### src/rtl/itch_msg_dispatch.sv
// Frames a length-prefixed ITCH byte stream, decodes Add/Cancel/Delete messages
// into a unified record and buffers them in a valid/ready FIFO. Optional counters: ITCH_DISPATCH_STATS_EN.
module itch_msg_dispatch #(
    parameter int FIFO_DEPTH = 4,
    parameter int ADD_LEN    = 36,
    parameter int CANCEL_LEN = 23,
    parameter int DELETE_LEN = 19
) (
    input  logic                              clk,
    input  logic                              rst,
    input  logic [7:0]                        byte_in,
    input  logic                              valid_in,
    output logic                              out_valid,
    input  logic                              out_ready,
    output logic [1:0]                        out_kind,
    output logic [63:0]                       out_order_ref,
    output logic                              out_side,
    output logic [31:0]                       out_shares,
    output logic [31:0]                       out_price,
    output logic [63:0]                       out_stock_symbol,
    output logic                              msg_malformed,
    output logic                              overflow_drop,
    output logic [$clog2(FIFO_DEPTH+1)-1:0]   fifo_level
`ifdef ITCH_DISPATCH_STATS_EN
    ,
    output logic [31:0]                       stat_add_cnt,
    output logic [31:0]                       stat_cancel_cnt,
    output logic [31:0]                       stat_delete_cnt,
    output logic [31:0]                       stat_drop_cnt
`endif
);

    localparam int PW = $clog2(FIFO_DEPTH);
    localparam int LW = $clog2(FIFO_DEPTH + 1);

    localparam logic [1:0] ST_LEN_HI = 2'd0;
    localparam logic [1:0] ST_LEN_LO = 2'd1;
    localparam logic [1:0] ST_BODY   = 2'd2;

    localparam logic [1:0] KIND_NONE   = 2'd0;
    localparam logic [1:0] KIND_ADD    = 2'd1;
    localparam logic [1:0] KIND_CANCEL = 2'd2;
    localparam logic [1:0] KIND_DELETE = 2'd3;

    typedef struct packed {
        logic [1:0]  kind;
        logic [63:0] order_ref;
        logic        side;
        logic [31:0] shares;
        logic [31:0] price;
        logic [63:0] stock;
    } rec_t;

    function automatic logic [1:0] kind_of(input logic [7:0] typ);
        logic [1:0] k;
        case (typ)
            8'h41:   k = KIND_ADD;
            8'h58:   k = KIND_CANCEL;
            8'h44:   k = KIND_DELETE;
            default: k = KIND_NONE;
        endcase
        return k;
    endfunction

    function automatic logic [15:0] len_of(input logic [1:0] kind);
        logic [15:0] l;
        case (kind)
            KIND_ADD:    l = 16'(ADD_LEN);
            KIND_CANCEL: l = 16'(CANCEL_LEN);
            KIND_DELETE: l = 16'(DELETE_LEN);
            default:     l = 16'd0;
        endcase
        return l;
    endfunction

    // framing and field state
    logic [1:0]  state_q, state_d;
    logic [15:0] len_q, len_d;
    logic [15:0] idx_q, idx_d;
    logic [7:0]  type_q, type_d;
    logic [63:0] ref_q, ref_d;
    logic        side_q, side_d;
    logic [31:0] shares_q, shares_d;
    logic [63:0] stock_q, stock_d;
    logic [31:0] price_q, price_d;
    logic        commit_q, commit_d;
    logic        bad_len_q, bad_len_d;
    logic        zero_len_s;
    logic [7:0]  type_now_s;

    // FIFO state
    rec_t          mem_q [FIFO_DEPTH];
    rec_t          mem_d [FIFO_DEPTH];
    logic [PW-1:0] wr_ptr_q, wr_ptr_d;
    logic [PW-1:0] rd_ptr_q, rd_ptr_d;
    logic [LW-1:0] count_q, count_d;
    rec_t          head_q, head_d;
    logic          out_valid_q, out_valid_d;
    logic          malformed_q, malformed_d;
    logic          drop_q, drop_d;
    rec_t          new_rec_s;
    logic          pop_s, full_s, push_s, drop_s;

    // Framing FSM and by-index field capture
    always_comb begin
        state_d    = state_q;
        len_d      = len_q;
        idx_d      = idx_q;
        type_d     = type_q;
        ref_d      = ref_q;
        side_d     = side_q;
        shares_d   = shares_q;
        stock_d    = stock_q;
        price_d    = price_q;
        commit_d   = 1'b0;
        bad_len_d  = 1'b0;
        zero_len_s = 1'b0;
        type_now_s = (idx_q == 16'd0) ? byte_in : type_q;
        if (valid_in) begin
            case (state_q)
                ST_LEN_HI: begin
                    len_d   = {byte_in, 8'h00};
                    state_d = ST_LEN_LO;
                end
                ST_LEN_LO: begin
                    len_d = {len_q[15:8], byte_in};
                    idx_d = 16'd0;
                    if ({len_q[15:8], byte_in} == 16'd0) begin
                        zero_len_s = 1'b1;
                        state_d    = ST_LEN_HI;
                    end else begin
                        state_d = ST_BODY;
                    end
                end
                ST_BODY: begin
                    idx_d = idx_q + 16'd1;
                    // fields are cleared on the type byte so nothing stale survives
                    if (idx_q == 16'd0) begin
                        type_d   = byte_in;
                        ref_d    = 64'd0;
                        side_d   = 1'b0;
                        shares_d = 32'd0;
                        stock_d  = 64'd0;
                        price_d  = 32'd0;
                    end else if (idx_q >= 16'd11 && idx_q <= 16'd18) begin
                        ref_d = {ref_q[55:0], byte_in};
                    end else if (type_q == 8'h41 && idx_q == 16'd19) begin
                        side_d = (byte_in == 8'h53);
                    end else if (type_q == 8'h41 && idx_q >= 16'd20 && idx_q <= 16'd23) begin
                        shares_d = {shares_q[23:0], byte_in};
                    end else if (type_q == 8'h41 && idx_q >= 16'd24 && idx_q <= 16'd31) begin
                        stock_d = {stock_q[55:0], byte_in};
                    end else if (type_q == 8'h41 && idx_q >= 16'd32 && idx_q <= 16'd35) begin
                        price_d = {price_q[23:0], byte_in};
                    end else if (type_q == 8'h58 && idx_q >= 16'd19 && idx_q <= 16'd22) begin
                        shares_d = {shares_q[23:0], byte_in};
                    end else begin
                        ref_d = ref_q;
                    end
                    if (idx_q == len_q - 16'd1) begin
                        state_d = ST_LEN_HI;
                        idx_d   = 16'd0;
                        if (kind_of(type_now_s) == KIND_NONE) begin
                            commit_d = 1'b0;
                        end else if (len_q == len_of(kind_of(type_now_s))) begin
                            commit_d = 1'b1;
                        end else begin
                            bad_len_d = 1'b1;
                        end
                    end else begin
                        state_d = ST_BODY;
                    end
                end
                default: begin
                    state_d = ST_LEN_HI;
                end
            endcase
        end else begin
            state_d = state_q;
        end
    end

    // Record assembly with per-kind zeroing of unused fields
    always_comb begin
        new_rec_s           = '0;
        new_rec_s.kind      = kind_of(type_q);
        new_rec_s.order_ref = ref_q;
        if (new_rec_s.kind == KIND_ADD) begin
            new_rec_s.side   = side_q;
            new_rec_s.shares = shares_q;
            new_rec_s.price  = price_q;
            new_rec_s.stock  = stock_q;
        end else if (new_rec_s.kind == KIND_CANCEL) begin
            new_rec_s.shares = shares_q;
        end else begin
            new_rec_s.shares = 32'd0;
        end
    end

    // FIFO control and registered head record
    always_comb begin
        pop_s       = out_valid_q & out_ready;
        full_s      = (count_q == LW'(FIFO_DEPTH));
        push_s      = commit_q & (~full_s | pop_s);
        drop_s      = commit_q & full_s & ~pop_s;
        mem_d       = mem_q;
        wr_ptr_d    = wr_ptr_q;
        rd_ptr_d    = rd_ptr_q;
        if (push_s) begin
            mem_d[wr_ptr_q] = new_rec_s;
            wr_ptr_d        = wr_ptr_q + PW'(1);
        end else begin
            wr_ptr_d = wr_ptr_q;
        end
        if (pop_s) begin
            rd_ptr_d = rd_ptr_q + PW'(1);
        end else begin
            rd_ptr_d = rd_ptr_q;
        end
        count_d = count_q + LW'(push_s) - LW'(pop_s);
        // a push into an otherwise-empty FIFO becomes the head directly
        if (push_s && (count_q - LW'(pop_s)) == LW'(0)) begin
            head_d = new_rec_s;
        end else if (count_d != LW'(0)) begin
            head_d = mem_q[rd_ptr_d];
        end else begin
            head_d = '0;
        end
        out_valid_d = (count_d != LW'(0));
        malformed_d = zero_len_s | bad_len_q;
        drop_d      = drop_s;
    end

    // State registers
    always_ff @(posedge clk or negedge rst) begin
        if (!rst) begin
            state_q     <= ST_LEN_HI;
            len_q       <= 16'd0;
            idx_q       <= 16'd0;
            type_q      <= 8'd0;
            ref_q       <= 64'd0;
            side_q      <= 1'b0;
            shares_q    <= 32'd0;
            stock_q     <= 64'd0;
            price_q     <= 32'd0;
            commit_q    <= 1'b0;
            bad_len_q   <= 1'b0;
            for (int i = 0; i < FIFO_DEPTH; i++) begin
                mem_q[i] <= '0;
            end
            wr_ptr_q    <= PW'(0);
            rd_ptr_q    <= PW'(0);
            count_q     <= LW'(0);
            head_q      <= '0;
            out_valid_q <= 1'b0;
            malformed_q <= 1'b0;
            drop_q      <= 1'b0;
        end else begin
            state_q     <= state_d;
            len_q       <= len_d;
            idx_q       <= idx_d;
            type_q      <= type_d;
            ref_q       <= ref_d;
            side_q      <= side_d;
            shares_q    <= shares_d;
            stock_q     <= stock_d;
            price_q     <= price_d;
            commit_q    <= commit_d;
            bad_len_q   <= bad_len_d;
            mem_q       <= mem_d;
            wr_ptr_q    <= wr_ptr_d;
            rd_ptr_q    <= rd_ptr_d;
            count_q     <= count_d;
            head_q      <= head_d;
            out_valid_q <= out_valid_d;
            malformed_q <= malformed_d;
            drop_q      <= drop_d;
        end
    end

    assign out_valid        = out_valid_q;
    assign out_kind         = head_q.kind;
    assign out_order_ref    = head_q.order_ref;
    assign out_side         = head_q.side;
    assign out_shares       = head_q.shares;
    assign out_price        = head_q.price;
    assign out_stock_symbol = head_q.stock;
    assign msg_malformed    = malformed_q;
    assign overflow_drop    = drop_q;
    assign fifo_level       = count_q;

`ifdef ITCH_DISPATCH_STATS_EN
    logic [31:0] add_cnt_q, add_cnt_d;
    logic [31:0] cancel_cnt_q, cancel_cnt_d;
    logic [31:0] delete_cnt_q, delete_cnt_d;
    logic [31:0] drop_cnt_q, drop_cnt_d;

    // Per-kind push counters and loss counter
    always_comb begin
        add_cnt_d    = add_cnt_q + 32'(push_s && new_rec_s.kind == KIND_ADD);
        cancel_cnt_d = cancel_cnt_q + 32'(push_s && new_rec_s.kind == KIND_CANCEL);
        delete_cnt_d = delete_cnt_q + 32'(push_s && new_rec_s.kind == KIND_DELETE);
        drop_cnt_d   = drop_cnt_q + 32'(drop_s) + 32'(malformed_d);
    end

    // Counter registers
    always_ff @(posedge clk or negedge rst) begin
        if (!rst) begin
            add_cnt_q    <= 32'd0;
            cancel_cnt_q <= 32'd0;
            delete_cnt_q <= 32'd0;
            drop_cnt_q   <= 32'd0;
        end else begin
            add_cnt_q    <= add_cnt_d;
            cancel_cnt_q <= cancel_cnt_d;
            delete_cnt_q <= delete_cnt_d;
            drop_cnt_q   <= drop_cnt_d;
        end
    end

    assign stat_add_cnt    = add_cnt_q;
    assign stat_cancel_cnt = cancel_cnt_q;
    assign stat_delete_cnt = delete_cnt_q;
    assign stat_drop_cnt   = drop_cnt_q;
`endif

endmodule

### config.mk
export PLATFORM = ihp-sg13g2
export DESIGN_NAME = itch_msg_dispatch
export DESIGN_NICKNAME = d
export VERILOG_FILES = /design/src/rtl/itch_msg_dispatch.sv
export SDC_FILE = /design/constraint.sdc
export NUM_CORES = 2
export LEC_CHECK = 0
export BUFFER_PORTS_ARGS = -buffer_cell sg13g2_buf_4
export CORE_ASPECT_RATIO = 1.5
export CORE_MARGIN = 24
export CORE_UTILIZATION = 28
export DETAILED_ROUTE_END_ITERATION = 7
export GPL_TIMING_DRIVEN = 0
export PLACE_DENSITY = 0.44
export SLEW_MARGIN = 20
export SYNTH_ARGS = -nofsm -noshare
export SYNTH_HDL_FRONTEND = slang
export SYNTH_SLANG_ARGS = --single-unit
### constraint.sdc
create_clock -name clk -period 1.9 [get_ports clk]
set_input_delay 0.38 -clock clk [delete_from_list [all_inputs] [get_ports clk]]
set_output_delay 0.38 -clock clk [all_outputs]
set_load 0.03 [all_outputs]
Word-level counts from Yosys, hierarchy flattened
Cells that the tools add are included.
W data, S select, Z words.
Word-level totals
  output and inout bits: 201
  bits of input ports: 12
  bits in registers: 1222
  logic and storage cells: 207
Operators by class
  reductions and logical operators: 34
  muxes and demuxes: 70
  $add $sub $neg: 7
  equality and inequality tests: 24
  order comparisons: 13
  bitwise gates (word level): 11
Operators by type and width (number)
  $mux W195: 5
  $bwmux W780: 1
  $mux W32: 15
  $mux W64: 7
  $bmux W195 S2: 1
  $demux W195 S2: 1
  $mux W96: 1
  $mux W16: 5
  $le A16 B5 Y1 const B: 4
  $pmux W16 S2: 2
  $eq A8 B7 Y1 const B: 7
  $ge A16 B5 Y1 const B: 3
  $eq A16 B16 Y1: 2
  $logic_not A16 Y1: 2
  $mux W2: 10
  $pmux W2 S3: 3
  $pmux W6 S3: 1
  $mux W1: 17
  $add A16 B1 Y16 const B: 1
  $eq A16 B5 Y1 const B: 1
  $ge A16 B4 Y1 const B: 1
  $ge A16 B6 Y1 const B: 1
  $le A16 B6 Y1 const B: 1
  $sub A16 B1 Y16 const B: 1
  25 further kinds: 66

Logic depth before layout (Yosys ltp)
  depth after elaboration: 24
  depth in mapped cells: 13
  depth with buffers taken out: 8

Least setup slack after synthesis
Ideal clock, no wire load.
  path type: input to register
  start: in out_ready
  end: reg head_q (netlist bit out_shares[17])
  arrival time: 1.587 ns
  required time: 1.782 ns
  cell stages on the path: 11
  slack: 0.195 ns
  buffers on the path: 5
  cells stage by stage: nand2_1 -> buf_2 -> xor2_1 -> buf_2 -> inv_1 -> buf_2 -> buf_4 -> buf_2 -> mux4_1 -> a22oi_1 -> inv_1
RTL lines
  start: declaration: RTL line 14  | input logic out_ready,
  end signal: assignment: RTL line 254  | head_q <= '0;
  end signal: assignment: RTL line 274  | head_q <= head_d;
  end: declaration: RTL line 97  | rec_t head_q, head_d;

Worst setup path after layout
  start: reg idx_q[0]
  end: reg price_q[23]
Between the ends
  word-level cells in the longest chain between the ends: 5
  elaborated cells between the ends (all ways): 25
RTL lines
  start: declaration: RTL line 79  | logic [15:0] idx_q, idx_d;
  start signal: assignment: RTL line 261  | idx_q <= idx_d;
  $ge A16 B5 Y1, or another cell as far along: RTL line 151  | end else if (type_q == 8'h41 && idx_q >= 16'd24 && idx_q <= 16'd31) begin
  $logic_and A1 B1 Y1, on equally long branches (2 in a row): RTL line 151, 149, 153
  $ne A2 B2 Y1 (no source line) or $reduce_bool A2 Y1 (tied branches)
  $reduce_and A7 Y1 (no source line)
  end signal: assignment: RTL line 267  | price_q <= price_d;
  end: declaration: RTL line 85  | logic [31:0] price_q, price_d;
Parallel ways exist; a longest one is shown, timed or not.
A chain may end at the register's enable or synchronous reset.

==> flow_summary.toml <==
[synthesis]
synth-seq-cells = 1222
yosysTopAreaCell = "dfrbpq_1"
syn_nets = 4926
yosys.area_share.simple_pct = 13.02
ys_top_cells_by_count = "1294 x nand2_1, 1222 x dfrbpq_1, 1156 x o21ai_1"
synth_cell_types = 35
yosys.area.top_type_share_pct = 61.74
synth-xor-area-share_pct = 0.5688
synth_cells = 4914
seq_area_frac_synth_pct = 61.74
syn_area_um2 = 96970
yosysMostFrequentCell = "nand2_1"
synth_compound_area_share_pct = 11.49
ys_top_cells_by_area = "dfrbpq_1 62%, o21ai_1 11%, nand2_1 9.7%"
avgSynthCellArea_um2 = 19.73
synth_warnings = 1
synthFlopType = "dfrbpq_1"
muxShareOfSynthArea_pct = 8.190
synth_comb_area_leader = "simple AND/OR/NAND/NOR gates"

[setup_path]
startpoint_type = "register"
cp.required_ns = 2.20
worstReg2RegEnd = "price_q[23]"
end_kind = "register"
r2r_start = "idx_q[0]"
crit_type = "reg -> reg"
cp_data_arrival_time_ns = 2.19
reg2reg_depth = 12
crit_fanout = 8
crit_end = "price_q[23]"
startpoint = "idx_q[0]"
reg2reg_slack_ns = 0.003

[final_layout]
nets = 5974
drive_above_1_share_pct = 18.13
utilization_pct = 34.54
area_delta_synth_final_pct = 22.91

[floorplan]
coreArea_um2 = 345100
die_y_um = 768.8
io-pin-count = 213
die_w_um = 528.5
start_util_pct = 28.10
die_area_um2 = 406300
rows = 190
tap_cells = 0

[sta]
drv_fanout = 1
period_share_pct = 99.82
fmax_ghz = 0.5272
timing.hold.ws_ns = 0.1891
rsz0062_at_grt = "true"
setup_viol = 0
hold_viol = 0
worst_slack_ns = 0.003328
period_needed_ns = 1.897
final_max_slew_viol_count = 0
max_slew_margin_pct = 80.61
worst_slew_pin_slew_ns = 0.4861
clock_skew_ns = 0.02139

[grt]
grt-busiest-layer = "Metal2"
grt_use_metal4_pct = 0.1258
metal2_usage_pct = 22.15
grt_pass1_wl_um = 383500
gr-total-overflow = 0
grt_start_max_net_pins = 17
antenna_found_initial = 6
grt_pass1_vias = 42837
grtUsageTotal_pct = 8.504
use_metal3_pct = 12.65

[routing]
drt_iter0_markers = 2254
wire_per_inst_um = 45.99
vias_per_cell = 6.973
ant_nets = 0
drc = 0
first_pass_iters = 5
vias = 41634
totalWireLength_um = 274600

[clock_network]
clkTransAtPathRegs_ns = 0.03
clk_latency_ns = 0.45
htreeDepth = 5
cts.hold.buffers_added = 0
ctsLongestPathBuffers = 4
clock-sinks = 1222
cts_root_buf = "buf_16"
cts_tree = "built"
cts_buffers = 202

[placed_design]
hpwl_um = 206800
portBuffers = 203
gp_congestion = 0.4864
post-place-ws_ns = -1.180

[power_and_ir_drop]
vdd_drop_max_v = 0.01472
p_leak_nw = 14940
power_density_nw_per_um2 = 670.0

[flow_run]
maxCapViolCount = 0

[outcome]
status = "finished with violations"
violations = "max-fanout violations"

[min_path]
hp-class = "in -> reg"
hp-start = "valid_in"
-- worst min path at each step --
stage | to | cells after the start | slack [ns]
after floorplan | msg_malformed | 1 | 0.25
after global placement | mem_q[701] | 2 | 0.27
after detailed placement | mem_q[30] | 2 | 0.28
after CTS | state_q[0] | 3 | 0.05
after global routing | state_q[0] | 3 | 0.05
final | state_q[0] | 3 | 0.19
-- final cells by class --
cell class,instances,area (um2)
antenna,3,16.33
sequential,1222,59870
multi-input combinational,3106,32700
buffer,459,5919
inverter,116,638.7
clock buffer,209,9480
timing repair buffer,855,10560
fill,21650,225900
clock inverter,1,7.258
-- logic make-up (layout without fill, tap and decap cells) --
logic type                count (synthesis)  in the layout
AOI/OAI and AO/OA                      1215           1215
xor gates and xnor gates                 38             38
buffers and inverters                   586           1640
DFF                                    1222           1222
muxes                                   222            222
other                                     0              3
and+or+nand+nor                        1631           1631
-- flip-flops by register name (all words and copies together) (netlist names), 3 cells and up --
register          count
shares_q             32
stock_q              64
price_q              32
out_stock_symbol     64
out_order_ref        64
out_price            32
fifo_level            3
len_q                16
mem_q               780
type_q                8
idx_q                16
out_shares           32
ref_q                64
-- worst max-delay path, cell delays in order, from the launching register on --
cell	delay [ns]
dfrbpq_1	0.17
buf_2	0.09
buf_4	0.12
a21oi_1	0.08
mux2_1	0.16
a21oi_2	0.08
nor2_2	0.08
nand3b_1	0.41
buf_2	0.21
buf_8	0.11
buf_8	0.08
buf_8	0.08
o21ai_1	0.09
-- report_power, final --
group | switching, W | internal [W]
Combinational | 0.00800 | 0.0104
Clock | 0.00840 | 0.0160
Sequential | 0.000580 | 0.0364
-- cell usage in the layout, fill, tap and decap left out, types with 3 or more instances in the layout --
| master | n |
|---|---|
| a21o_1 | 5 |
| a21oi_1 | 7 |
| a221oi_1 | 5 |
| a22oi_1 | 39 |
| and2_1 | 9 |
| and3_1 | 4 |
| and4_1 | 3 |
| antennanp | 3 |
| buf_1 | 574 |
| buf_16 | 278 |
| buf_2 | 274 |
| buf_4 | 294 |
| buf_8 | 103 |
| dfrbpq_1 | 1218 |
| dfrbpq_2 | 4 |
| inv_1 | 112 |
| inv_2 | 5 |
| mux2_1 | 25 |
| mux4_1 | 196 |
| nand2_1 | 1196 |
| nand2_2 | 98 |
| nand2b_1 | 11 |
| nand3_1 | 190 |
| nand3b_1 | 14 |
| nand4_1 | 15 |
| nor2_1 | 34 |
| nor2_2 | 5 |
| nor2b_1 | 9 |
| nor3_1 | 6 |
| nor3_2 | 3 |
| nor4_1 | 6 |
| nor4_2 | 7 |
| o21ai_1 | 1156 |
| or2_1 | 6 |
| or3_1 | 4 |
| or4_1 | 4 |
| xnor2_1 | 21 |
| xor2_1 | 17 |
-- layer usage --
metal,vias up,wire (um)
Metal1,20133,-
Metal2,20718,153100
Metal3,777,114700
Metal4,6,6686
Metal5,-,65
-- repair_timing --
item,in CTS,in global routing
setup buffers,33,59
pin swaps,52,153
endpoints found under the setup margin,924,1028
gates resized for setup,345,421
-- metrics by stage --
step	TNS (ns)	instances	power, W	cell area [um2]
CTS	-3.598	5918	0.07861	115500
floorplan	0	4914	0.04806	96970
global route	-20.79	5968	0.08202	119200
finish	0	5971	0.07985	119200
global placement	-8653.56	5117	0.05325	99920
detailed placement	-757.77	5680	0.05310	104000
No activity file was read; power rests on OpenSTA's default activity.
